$ cat config.mk
export PLATFORM = ihp-sg13g2
export DESIGN_NAME = vga_cmd_bridge
export DESIGN_NICKNAME = d
export VERILOG_FILES = /design/src/rtl/vga_bridge_pkg.sv /design/src/rtl/vga_cmd_fifo.sv /design/src/rtl/vga_cmd_bridge.sv
export SDC_FILE = /design/constraint.sdc
export NUM_CORES = 1
export LEC_CHECK = 0
export ABC_CLOCK_PERIOD_IN_PS = 4400
export BUFFER_PORTS_ARGS = -buffer_cell sg13g2_buf_1
export CAP_MARGIN = 20
export CORE_UTILIZATION = 60
export CTS_BUF_LIST = sg13g2_buf_8
export CTS_CLUSTER_SIZE = 5
export DETAILED_ROUTE_END_ITERATION = 10
export GPL_TIMING_DRIVEN = 0
export PLACE_DENSITY = 0.79
export SYNTH_ARGS = -nofsm -noshare
export SYNTH_HDL_FRONTEND = slang
export SYNTH_HIERARCHICAL = 1
export SYNTH_SLANG_ARGS = --single-unit
$ cat constraint.sdc
create_clock -name clk -period 4.4 [get_ports clk]
set_input_delay 0.66 -clock clk [delete_from_list [all_inputs] [get_ports clk]]
set_output_delay 0.66 -clock clk [all_outputs]
set_load 0.05 [all_outputs]
$ cat src/rtl/vga_bridge_pkg.sv
// Shared definitions for the VGA command bridge: word layout, opcodes, FSM states.
// The CLEAR state exists only when VGA_BRIDGE_CLEAR_EN is defined.
package vga_bridge_pkg;

  localparam int unsigned WORD_W   = 32;
  localparam int unsigned FB_AW    = 17;
  localparam int unsigned OP_W     = 4;
  localparam int unsigned X_W      = 10;
  localparam int unsigned Y_W      = 8;
  localparam int unsigned RSVD_W   = 2;
  localparam int unsigned COL_W    = 8;

  localparam int unsigned OP_LSB   = 28;
  localparam int unsigned X_LSB    = 18;
  localparam int unsigned Y_LSB    = 10;
  localparam int unsigned RSVD_LSB = 8;
  localparam int unsigned COL_LSB  = 0;

  typedef enum logic [3:0] {
    OP_NOP   = 4'd0,
    OP_PIXEL = 4'd1,
    OP_CLEAR = 4'd2
  } opcode_e;

  typedef enum logic [1:0] {
    ST_IDLE  = 2'd0,
`ifdef VGA_BRIDGE_CLEAR_EN
    ST_PIXEL = 2'd1,
    ST_CLEAR = 2'd2
`else
    ST_PIXEL = 2'd1
`endif
  } state_e;

endpackage

$ cat src/rtl/vga_cmd_fifo.sv
// Command FIFO for the VGA bridge; push while full succeeds only with a same-cycle pop.
// Independent of VGA_BRIDGE_CLEAR_EN.
module vga_cmd_fifo
  import vga_bridge_pkg::*;
#(
  parameter int unsigned DEPTH = 4
) (
  input  logic                      clk,
  input  logic                      rst,
  input  logic                      i_push,
  input  logic [WORD_W-1:0]         i_din,
  input  logic                      i_pop,
  output logic [WORD_W-1:0]         o_dout,
  output logic                      o_full,
  output logic                      o_empty,
  output logic [$clog2(DEPTH):0]    o_cnt_nxt_c
);

  localparam int unsigned AW = $clog2(DEPTH);
  localparam int unsigned CW = AW + 1;

  logic [WORD_W-1:0] r_mem [DEPTH];
  logic [AW-1:0]     r_wr_ptr;
  logic [AW-1:0]     r_rd_ptr;
  logic [CW-1:0]     r_cnt;
  logic              r_full;
  logic              r_empty;
  logic              w_pop_ok;
  logic              w_push_ok;
  logic [CW-1:0]     w_cnt_nxt;

  assign w_pop_ok    = i_pop && !r_empty;
  assign w_push_ok   = i_push && (!r_full || w_pop_ok);
  assign w_cnt_nxt   = r_cnt + CW'(w_push_ok) - CW'(w_pop_ok);
  assign o_cnt_nxt_c = w_cnt_nxt;
  assign o_dout      = r_mem[r_rd_ptr];
  assign o_full      = r_full;
  assign o_empty     = r_empty;

  always_ff @(posedge clk) begin
    if (w_push_ok) r_mem[r_wr_ptr] <= i_din;
  end

  // Pointers wrap naturally because DEPTH is a power of two.
  always_ff @(posedge clk or posedge rst) begin
    if (rst) begin
      r_wr_ptr <= '0;
      r_rd_ptr <= '0;
      r_cnt    <= '0;
      r_full   <= 1'b0;
      r_empty  <= 1'b1;
    end else begin
      if (w_push_ok) r_wr_ptr <= r_wr_ptr + AW'(1);
      if (w_pop_ok)  r_rd_ptr <= r_rd_ptr + AW'(1);
      r_cnt   <= w_cnt_nxt;
      r_full  <= (w_cnt_nxt == CW'(DEPTH));
      r_empty <= (w_cnt_nxt == '0);
    end
  end

endmodule

$ cat src/rtl/vga_cmd_bridge.sv
// Turns register-15 command words into framebuffer pixel writes (PIXEL, optional CLEAR).
// Define VGA_BRIDGE_CLEAR_EN to build the CLEAR opcode; otherwise opcode 2 is a NOP.
module vga_cmd_bridge
  import vga_bridge_pkg::*;
#(
  parameter int unsigned FIFO_DEPTH = 4,
  parameter int unsigned H_RES      = 320,
  parameter int unsigned V_RES      = 240
) (
  input  logic              clk,
  input  logic              rst,
  input  logic              vga_wr,
  input  logic [WORD_W-1:0] vga_word,
  output logic              fb_we,
  output logic [FB_AW-1:0]  fb_addr,
  output logic [COL_W-1:0]  fb_data,
  input  logic              fb_ready,
  output logic              busy,
  output logic              ovf
);

  localparam int unsigned CW = $clog2(FIFO_DEPTH) + 1;
  localparam logic [FB_AW-1:0] LAST_ADDR = FB_AW'(H_RES * V_RES - 1);

  state_e            r_state;
  state_e            w_state_nxt;
  logic [WORD_W-1:0] r_cmd;
  logic              r_cmd_vld;
  logic              w_cmd_vld_nxt;
  logic              r_fb_we;
  logic              w_fb_we_nxt;
  logic [FB_AW-1:0]  r_fb_addr;
  logic [FB_AW-1:0]  w_fb_addr_nxt;
  logic [COL_W-1:0]  r_fb_data;
  logic [COL_W-1:0]  w_fb_data_nxt;
  logic              r_busy;
  logic              r_ovf;
  logic              w_pop;
  logic              w_full;
  logic              w_empty;
  logic [WORD_W-1:0] w_dout;
  logic [CW-1:0]     w_cnt_nxt;

  logic [OP_W-1:0]   w_op;
  logic [X_W-1:0]    w_x;
  logic [Y_W-1:0]    w_y;
  logic [COL_W-1:0]  w_col;
  logic              w_in_range;
  logic [FB_AW-1:0]  w_pix_addr;
  logic              w_unused;

  vga_cmd_fifo #(.DEPTH(FIFO_DEPTH)) u_fifo (
    .clk         (clk),
    .rst         (rst),
    .i_push      (vga_wr),
    .i_din       (vga_word),
    .i_pop       (w_pop),
    .o_dout      (w_dout),
    .o_full      (w_full),
    .o_empty     (w_empty),
    .o_cnt_nxt_c (w_cnt_nxt)
  );

  assign w_op       = r_cmd[OP_LSB +: OP_W];
  assign w_x        = r_cmd[X_LSB +: X_W];
  assign w_y        = r_cmd[Y_LSB +: Y_W];
  assign w_col      = r_cmd[COL_LSB +: COL_W];
  assign w_unused   = ^r_cmd[RSVD_LSB +: RSVD_W];
  assign w_in_range = (32'(w_x) < H_RES) && (32'(w_y) < V_RES);
  assign w_pix_addr = FB_AW'(w_y) * FB_AW'(H_RES) + FB_AW'(w_x);

  assign fb_we   = r_fb_we;
  assign fb_addr = r_fb_addr;
  assign fb_data = r_fb_data;
  assign busy    = r_busy;
  assign ovf     = r_ovf;

  always_ff @(posedge clk or posedge rst) begin
    if (rst) r_state <= ST_IDLE;
    else     r_state <= w_state_nxt;
  end

  // IDLE alternates pop-and-latch with decode, giving one command per three cycles.
  always_comb begin
    w_state_nxt   = r_state;
    w_cmd_vld_nxt = r_cmd_vld;
    w_fb_we_nxt   = r_fb_we;
    w_fb_addr_nxt = r_fb_addr;
    w_fb_data_nxt = r_fb_data;
    w_pop         = 1'b0;
    case (r_state)
      ST_IDLE: begin
        if (r_cmd_vld) begin
          w_cmd_vld_nxt = 1'b0;
          if (w_op == OP_PIXEL && w_in_range) begin
            w_state_nxt   = ST_PIXEL;
            w_fb_we_nxt   = 1'b1;
            w_fb_addr_nxt = w_pix_addr;
            w_fb_data_nxt = w_col;
          end
`ifdef VGA_BRIDGE_CLEAR_EN
          else if (w_op == OP_CLEAR) begin
            w_state_nxt   = ST_CLEAR;
            w_fb_we_nxt   = 1'b1;
            w_fb_addr_nxt = '0;
            w_fb_data_nxt = w_col;
          end
`endif
        end else if (!w_empty) begin
          w_pop         = 1'b1;
          w_cmd_vld_nxt = 1'b1;
        end
      end
      ST_PIXEL: begin
        if (fb_ready) begin
          w_state_nxt = ST_IDLE;
          w_fb_we_nxt = 1'b0;
        end
      end
`ifdef VGA_BRIDGE_CLEAR_EN
      ST_CLEAR: begin
        if (fb_ready) begin
          if (r_fb_addr == LAST_ADDR) begin
            w_state_nxt = ST_IDLE;
            w_fb_we_nxt = 1'b0;
          end else begin
            w_fb_addr_nxt = r_fb_addr + FB_AW'(1);
          end
        end
      end
`endif
      default: begin
        w_state_nxt = ST_IDLE;
        w_fb_we_nxt = 1'b0;
      end
    endcase
  end

  always_ff @(posedge clk or posedge rst) begin
    if (rst) begin
      r_cmd     <= '0;
      r_cmd_vld <= 1'b0;
      r_fb_we   <= 1'b0;
      r_fb_addr <= '0;
      r_fb_data <= '0;
      r_busy    <= 1'b0;
      r_ovf     <= 1'b0;
    end else begin
      if (w_pop) r_cmd <= w_dout;
      r_cmd_vld <= w_cmd_vld_nxt;
      r_fb_we   <= w_fb_we_nxt;
      r_fb_addr <= w_fb_addr_nxt;
      r_fb_data <= w_fb_data_nxt;
      r_busy    <= (w_state_nxt != ST_IDLE) || w_cmd_vld_nxt || (w_cnt_nxt != '0);
      r_ovf     <= r_ovf | (vga_wr & w_full & ~w_pop);
    end
  end

endmodule

Word level (Yosys, flattened, before mapping)

Memory sizes are Yosys's and may differ from the RTL's. A register that Yosys moved wholly into a read port is not among the register bits.
Index checks and enable logic that the tools add are counted.
W data, S select, Z words.

Reductions and logical operators: 15
$add $sub $neg: 5
Mux-type cells: 14
$lt $le $gt $ge: 2
Eq/ne operators: 6
$mul: 1
Bitwise logic cells: 4

Operators with widths:

| cell                   | count |
|---|---|
| $add A17 B10 Y17       | 1 |
| $mul A8 B3 Y11 const B | 1 |
| $lt A10 B9 Y1 const B  | 1 |
| $mux W1                | 9 |
| $lt A8 B8 Y1 const B   | 1 |
| $mux W2                | 3 |
| $ne A2 B2 Y1 const B   | 3 |
| $reduce_and A3 Y1      | 2 |
| $add A2 B1 Y2 const B  | 2 |
| $eq A4 B1 Y1 const B   | 1 |
| $logic_and A1 B1 Y1    | 4 |
| $pmux W2 S2            | 1 |
| $add A3 B1 Y3          | 1 |
| $eq A3 B3 Y1 const B   | 1 |
| $logic_not A3 Y1       | 1 |
| $logic_or A1 B1 Y1     | 3 |
| $reduce_bool A3 Y1     | 1 |
| $sub A3 B1 Y3          | 1 |
| $and A1 B1 Y1          | 2 |
| $eq A2 B1 Y1 const B   | 1 |
| $logic_not A1 Y1       | 2 |
| $logic_not A2 Y1       | 1 |
| $pmux W1 S2            | 1 |
| $reduce_bool A2 Y1     | 1 |
| 2 further kinds        | 2 |

Input port bits: 36
Memory bits (writable): 128
Logic and storage cells: 60
Memories: 1
Output and inout bits: 28
Register bits after elaboration: 40

Memories:

| memory       | depth | width | rd ports | clocked after memory_dff | wr ports | RTL line           | RTL |
|---|---|---|---|---|---|---|---|
| u_fifo.r_mem | 4     | 32    | 1        | 1                        | 1        | vga_cmd_fifo.sv:22 | `logic [WORD_W-1:0] r_mem [DEPTH];` |

Logic depth before layout (Yosys ltp)

Gate-level depths: netlist (run 1).

Depth after elaboration: 10
Depth in mapped cells: 10
Depth with buffers taken out: 8

Cells and area by module

Netlist (run 1), hierarchy kept.

By module, submodules not included:

| module         | cells an instance | instances | sequential area each (um2) | area an instance (um2) |
|---|---|---|---|---|
| vga_cmd_fifo   | 356               | 1         | 6711.5                     | 11176.7 |
| vga_cmd_bridge | 298               | 1         | 2939.3                     | 5597.2 |

Worst setup path before layout (run 1)

Ideal clock, no wire load.

Path kind: register -> register
Start point: register u_fifo.r_empty, in the netlist u_fifo/o_empty
End point: memory u_fifo.r_mem[3][10]
Stages on the path, launching flop included: 11
Required time: 4278 ps
Setup time: 122 ps
Setup slack: 2761 ps
Data arrival time: 1517 ps
Cell sequence: dfrbpq_1 inv_1 nor3_1 buf_1 buf_1 nand2_2 a21oi_2 and3_1 buf_8 buf_8 mux2_1

Longest elaborated chain between the ends: 8
Elaborated cells between the ends (all ways): 9
Those cells by class: 5 x mux; 4 x reduce/logical

RTL lines:

| element                       | RTL line              | RTL |
|---|---|---|
| start, declared               | vga_cmd_fifo.sv:27    | `logic r_empty;` |
| start signal, assigned        | vga_cmd_fifo.sv:57    | `r_empty <= (w_cnt_nxt == '0);` |
| $mux W1                       | vga_cmd_bridge.sv:109 | `end else if (!w_empty) begin` |
| $mux W1                       | vga_cmd_bridge.sv:93  | `if (r_cmd_vld) begin` |
| $mux W1                       | vga_cmd_bridge.sv:91  | `case (r_state)` |
| net w_pop                     | vga_cmd_bridge.sv:38  | `logic w_pop;` |
| $logic_and A1 B1 Y1           | vga_cmd_fifo.sv:32    | `assign w_pop_ok = i_pop && !r_empty;` |
| $logic_or A1 B1 Y1            | vga_cmd_fifo.sv:33    | `assign w_push_ok = i_push && (!r_full \|\| w_pop_ok);` |
| $logic_and A1 B1 Y1           | vga_cmd_fifo.sv:33    |  |
| $mux W1                       | vga_cmd_fifo.sv:41    | `if (w_push_ok) r_mem[r_wr_ptr] <= i_din;` |
| $mux W1 (not written as such) | vga_cmd_fifo.sv:41    |  |
| end, declared                 | vga_cmd_fifo.sv:22    |  |

The timed path passes the listed nets, and every way through them passes these cells.

Final worst setup path (run 1)

Start point: register u_fifo.r_empty, in the netlist u_fifo/o_empty
End point: memory u_fifo.r_mem[3][23]

The elaborated chain is that of the path after synthesis.

==> results of run 1 <==
through the flow:
step	power [mW]	worst slack [ns]	cells	hold slack [ns]
floorplan	5.69	2.48	755	0.280
CTS	7.58	1.72	909	0.304
global route	7.88	1.52	909	0.317
finish	7.54	1.74	909	0.301
detailed placement	6.28	1.74	857	0.294
global placement	6.11	1.98	816	0.278
report_power, final:
| group | total (mW) | switching, mW | internal (mW) |
|---|---|---|---|
| Combinational | 2.44 | 1.11 | 1.34 |
| Sequential | 3.81 | 0.305 | 3.50 |
| Clock | 1.29 | 0.472 | 0.817 |
placed cells by master (no fill, tap or decap), types with 7 or more instances in the layout:
cell	instances
buf_2	11
and2_1	8
xor2_1	11
o21ai_1	24
tiehi	120
buf_1	118
buf_8	57
nor2_1	22
mux2_1	166
nand2_1	21
a21o_1	10
inv_1	16
dfrbpq_1	189
a21oi_1	16
mux4_1	30
nand2b_1	7
nand3_1	9
xnor2_1	15
final cells by class:
cell class              instances  area (sq um)  share of cell area, %
clock buffers                  49          1160                   6.10
repair buffers                102           740                   3.91
inverters                      13          70.8                  0.374
multi-input cells             389          6100                   32.2
tie cells                     120           871                   4.60
plain buffers                  44           720                   3.80
clock inverters                 3          16.3                 0.0862
flip-flops and latches        189          9260                   48.9
registers in the layout (all words and copies together), names as in the netlist:
register,flops
u_fifo/r_mem,120
r_cmd,30
fb_addr,17
fb_data,8
u_fifo/r_cnt,3
u_fifo/r_rd_ptr,2
u_fifo/r_wr_ptr,2
busy,1
fb_we,1
ovf,1
r_cmd_vld,1
r_state,1
u_fifo/o_empty,1
u_fifo/o_full,1
critical path, stage by stage (launching register included):
cell,delay [ns]
dfrbpq_1,0.23
inv_1,0.05
nor3_1,0.12
buf_1,0.19
buf_1,0.30
buf_1,0.19
buf_1,0.21
nand2_2,0.20
a21oi_2,0.21
and3_1,0.19
buf_8,0.10
buf_8,0.08
buf_1,0.25
mux2_1,0.23
metal layers:
layer	vias up	share of wire (%)	track usage [%]
Metal3	120	42	14.3
Metal4	3	3.3	0.571
Metal1	2893	-	-
Metal2	2475	54	23.3
Metal5	-	0.026	0
path summary, 6_finish.rpt:
path | endpoint | slack [ns] | depth (start not counted)
min reg2reg | fb_addr[15] | 0.30 | 2
min in group asynchronous | u_fifo/r_wr_ptr[1] | 0.60 | 2
max reg2reg | u_fifo/r_mem[3][23] | 1.74 | 13
max | u_fifo/r_mem[3][23] | 1.74 | 13
max in group asynchronous | fb_data[1] | 2.85 | 6
min | fb_addr[15] | 0.30 | 2
==> impl_metrics.tcl, run 1 <==
set metrics [dict create \
    clock_tree.root_cell "buf_8" \
    min_from "fb_addr[15]" \
    cp-end-kind "flop" \
    dr_wl_metal3_um 11400 \
    path_clk_slew_ns 0.03 \
    worst_pin_slew_ns 0.465 \
    r2r-start "u_fifo/o_empty" \
    start_util_pct 60.7 \
    rsz0062_at_grt "no" \
    grt_pass1_vias 5959 \
    setup.worst_path.class "flop to flop" \
    wl_per_cell_um 29.6 \
    antenna_cells 0 \
    syn_area_sq_um 16200 \
    p_leak_nw 625 \
    dp_hpwl_um 20500 \
    ir_worst_vdd_mv 6.24 \
    worstPathMaxFanout 8 \
    nWellTaps 0 \
    hold_viol_final 0 \
    wl_metal2_um 14700 \
    drc_errors 0 \
    rows 43 \
    cts_max_level 5 \
    grtUsageTotal_pct 9.30 \
    syn_inst 636 \
    p_per_area_nw_per_um2 398 \
    ctsHoldBuffers 0 \
    grt_first_pass_wirelength_um 42000 \
    antenna_found_initial 0 \
    io_pins 64 \
    min_path_type "flop to flop" \
    avgSynthCellArea_sq_um 25.4 \
    drtIter0Drc 267 \
    cts_setup_buffers 0 \
    fin_crit_ns 2.66 \
    gr-total-overflow 0 \
    fin_tns_setup_ns 0 \
    cts_tree "built" \
    dieWidth_um 199 \
    core_area_sq_um 26600 \
    cts_sinks 189 \
    fp.dieH_um 199 \
    ctsResizeCount 0 \
    setup.worst_path.start "u_fifo/o_empty" \
    skew_ns 0.00527 \
    clk_latency_ns 0.31 \
    final_util_pct 71.2 \
    final_area_sq_um 18900 \
    fill_cells 1091 \
    fin_crit_sh_pct 60.4 \
    port_buffers 61 \
    slew_headroom_pct 81.5 \
    status "finished with violations" \
    dr.pass1.iters 4 \
    fmax_mhz 376 \
    area_growth_pct 17.2 \
    place.gp.congestion 0.476 \
    grt_max_degree 17 \
    place_area_sq_um 17800 \
    setup_viol 0 \
    cap_violations 0 \
    crit_required_ns 4.58 \
    clockBufferDepth 3 \
    drive_above_1_share_pct 8.91 \
    nets 944 \
    startpoint_type "flop" \
    critPathArrivalTime_ns 2.84 \
    violations "max-fanout violations" \
    vias 5491 \
    drv_fanout 1 \
    finalMaxSlewViolations 0 \
    numCtsBuffers 49 \
    yosysWarningCount 4 \
    dieArea_sq_um 39600 \
    ant_nets 0 \
    routed_wl_um 27000 \
    viasPerCell 6.04 \
    wl_metal4_um 890 \
]
(Power assumes the default switching activity.)
==> run 2, diff against run 1 <==
--- a/config.mk
+++ b/config.mk
@@ -5,15 +5,16 @@
 export SDC_FILE = /design/constraint.sdc
 export NUM_CORES = 1
 export LEC_CHECK = 0
-export ABC_CLOCK_PERIOD_IN_PS = 4400
+export ABC_AREA = 1
+export ABC_CLOCK_PERIOD_IN_PS = 2400
 export BUFFER_PORTS_ARGS = -buffer_cell sg13g2_buf_1
 export CAP_MARGIN = 20
-export CORE_UTILIZATION = 60
+export CORE_UTILIZATION = 55
 export CTS_BUF_LIST = sg13g2_buf_8
 export CTS_CLUSTER_SIZE = 5
 export DETAILED_ROUTE_END_ITERATION = 10
 export GPL_TIMING_DRIVEN = 0
-export PLACE_DENSITY = 0.79
+export PLACE_DENSITY = 0.76
 export SYNTH_ARGS = -nofsm -noshare
 export SYNTH_HDL_FRONTEND = slang
 export SYNTH_HIERARCHICAL = 1
==> constraint.sdc (replaced) <==
create_clock -name clk -period 2.4 [get_ports clk]
set_input_delay 0.36 -clock clk [delete_from_list [all_inputs] [get_ports clk]]
set_output_delay 0.36 -clock clk [all_outputs]
set_load 0.05 [all_outputs]
==> run 2 against run 1 <==
Compared with the run above: the run still ends with max-fanout violations unresolved; area after synthesis down 0.72%; first-iteration DRC count up 39%; combinational power up 73%; register-to-register slack worse by 1.5 ns; clock power up 84%; fmax up 21%; sequential cell count unchanged; die area up 6.8%; wire length up 14%; critical path type unchanged; largest power group unchanged.
==> impl_metrics.tcl, run 2 <==
set metrics [dict create \
    status "finished with violations" \
    violations "max-fanout violations" \
    fin_crit_sh_pct 91.8 \
    dr.pass1.iters 5 \
    rows 44 \
    critPathMostFrequentCell "buf_1" \
    nets 1260 \
    crit_required_ns 2.57 \
    worstPathMaxFanout 8 \
    final_util_pct 66.8 \
    p_per_area_nw_per_um2 707 \
    startpoint_type "flop" \
    dp_hpwl_um 23500 \
    avgSynthCellArea_sq_um 17.1 \
    switching_share_pct 30.1 \
    port_buffers 61 \
    ir_worst_vdd_mv 8.40 \
    io_pins 64 \
    slew_headroom_pct 87.4 \
    intPower_mw 9.36 \
    mostFrequentLayoutCells "243 x nand2_1, 189 x dfrbpq_1, 167 x o21ai_1, 142 x buf_1, 120 x tiehi" \
    wl_metal4_um 1240 \
    top_register "u_fifo/r_mem" \
    dr_wl_metal3_um 13800 \
    dp_cells 1173 \
    antenna_cells 0 \
    cts_sinks 189 \
    drv_fanout 1 \
    fin_crit_ns 2.20 \
    worst_pin_slew_ns 0.317 \
    path_cells "inv_1, nor3_2, buf_1, buf_2, buf_1, nand2_2, nand2_2, nand2_2, inv_1, nand3_1, buf_4, buf_1, buf_8, buf_1, o21ai_1" \
    core_area_sq_um 28300 \
    cap_violations 0 \
    ctsHoldBuffers 0 \
    ff_latch_area_sq_um 9260 \
    largest_register_ffs 120 \
    start_util_pct 56.6 \
    cp_slowest_cell "buf_1" \
    p_switching_mw 4.03 \
    combPwrFrac_pct 31.4 \
    cts_tree "built" \
    grt_pass1_vias 7300 \
    viasPerCell 5.72 \
    power.total_mw 13.4 \
    vias 7009 \
    fp.dieH_um 206 \
    drive_above_1_share_pct 8.82 \
    post_layout_nonfiller_instances 1225 \
    nWellTaps 0 \
    ant_nets 0 \
    cp_slowest_stage_delay_ns 0.23 \
    min_path_type "input port to asynchronous set/reset pin" \
    routed_wl_um 30800 \
    hold_viol_final 0 \
    place.gp.congestion 0.466 \
    setup.worst_path.class "flop to flop" \
    fin_hold_ws_ns 0.274 \
    yosysWarningCount 4 \
    grt_max_degree 17 \
    antenna_found_initial 0 \
    wl_metal2_um 15700 \
    syn_area_sq_um 16000 \
    finalMaxSlewViolations 0 \
    dieWidth_um 206 \
    wl_per_cell_um 25.2 \
    setup_viol 0 \
    cp-end-kind "flop" \
    cts_max_level 5 \
    dieArea_sq_um 42400 \
    critPathArrivalTime_ns 2.37 \
    p_leak_nw 704 \
    drtIter0Drc 372 \
    layout_commonest_cell "nand2_1" \
    clk_latency_ns 0.31 \
    multi_input_area_sq_um 5460 \
    p_clk_share_pct 17.8 \
    numCtsBuffers 49 \
    fmax_mhz 454 \
    p_seq_share_pct 50.8 \
    clockBufferDepth 3 \
    fill_cells 1389 \
    clock_tree.root_cell "buf_8" \
    grtUsageTotal_pct 9.89 \
    path_clk_slew_ns 0.03 \
    skew_ns 0.00628 \
    syn_inst 938 \
    grt_first_pass_wirelength_um 48000 \
    drc_errors 0 \
    area_growth_pct 18.0 \
    rsz0062_at_grt "no" \
    gr-total-overflow 0 \
]
-- run 2: repair_timing --
action                                  4_1_cts  5_1_grt
setup buffers                                 0        0
gates resized for setup                       2        3
endpoints found under the setup margin       47       66
-- run 2: final timing paths --
kind	endpoint	cells after the start	startpoint	slack (ns)
max	u_fifo/r_mem[2][13]	15	u_fifo/o_empty	0.20
min	u_fifo/r_cnt[2]	2	rst	0.27
max reg2reg	u_fifo/r_mem[2][13]	15	u_fifo/o_empty	0.20
min reg2reg	fb_addr[12]	2	fb_addr[12]	0.28
max in group asynchronous	fb_addr[5]	5	rst	1.35
min in group clk	u_fifo/r_mem[2][11]	3	vga_word[11]	0.28
-- run 2: stage by stage --
step | cell area (sq um) | setup WS [ns] | TNS [ns]
3_3_place_gp | 17400 | 0.146 | 0
5_1_grt | 18900 | 0.0345 | 0
6_report | 18900 | 0.197 | 0
3_5_place_dp | 17800 | -0.0800 | -1.81
4_1_cts | 18900 | 0.0386 | 0
2_1_floorplan | 16900 | 0.647 | 0
-- run 2: cell type report --
| cell class | count | area share [%] |
|---|---|---|
| Buffer | 60 | 4.87 |
| Sequential cell | 189 | 48.9 |
| Clock buffer | 49 | 6.10 |
| Timing Repair Buffer | 116 | 4.48 |
| Tie cell | 120 | 4.60 |
| Multi-Input combinational cell | 614 | 28.8 |
| Clock inverter | 3 | 0.0862 |
| Inverter | 74 | 2.14 |
-- run 2: layer usage --
layer	global-route usage (%)	part of all wire [%]
Metal2	24.1	51
Metal3	16.1	45
Metal4	0.157	4.0
Metal5	0	0.27
-- run 2: critical path: cells and delay by family, from the launching register on --
| family | cells | cell delay (ns) |
|---|---|---|
| buffers and inverters | 9 | 1.23 |
| AO/OA/AOI/OAI | 1 | 0.13 |
| AND/OR/NAND/NOR | 5 | 0.48 |
| flip-flops | 1 | 0.20 |
-- run 2: power groups by stage --
stage | clock, mW | combinational [mW] | sequential (mW)
after floorplan | 0 | 2.67 | 7.05
after detailed placement | 0 | 4.20 | 6.84
after global placement | 0 | 3.94 | 6.80
after global routing | 2.52 | 4.69 | 6.90
final | 2.38 | 4.21 | 6.81
after CTS | 2.39 | 4.22 | 6.81
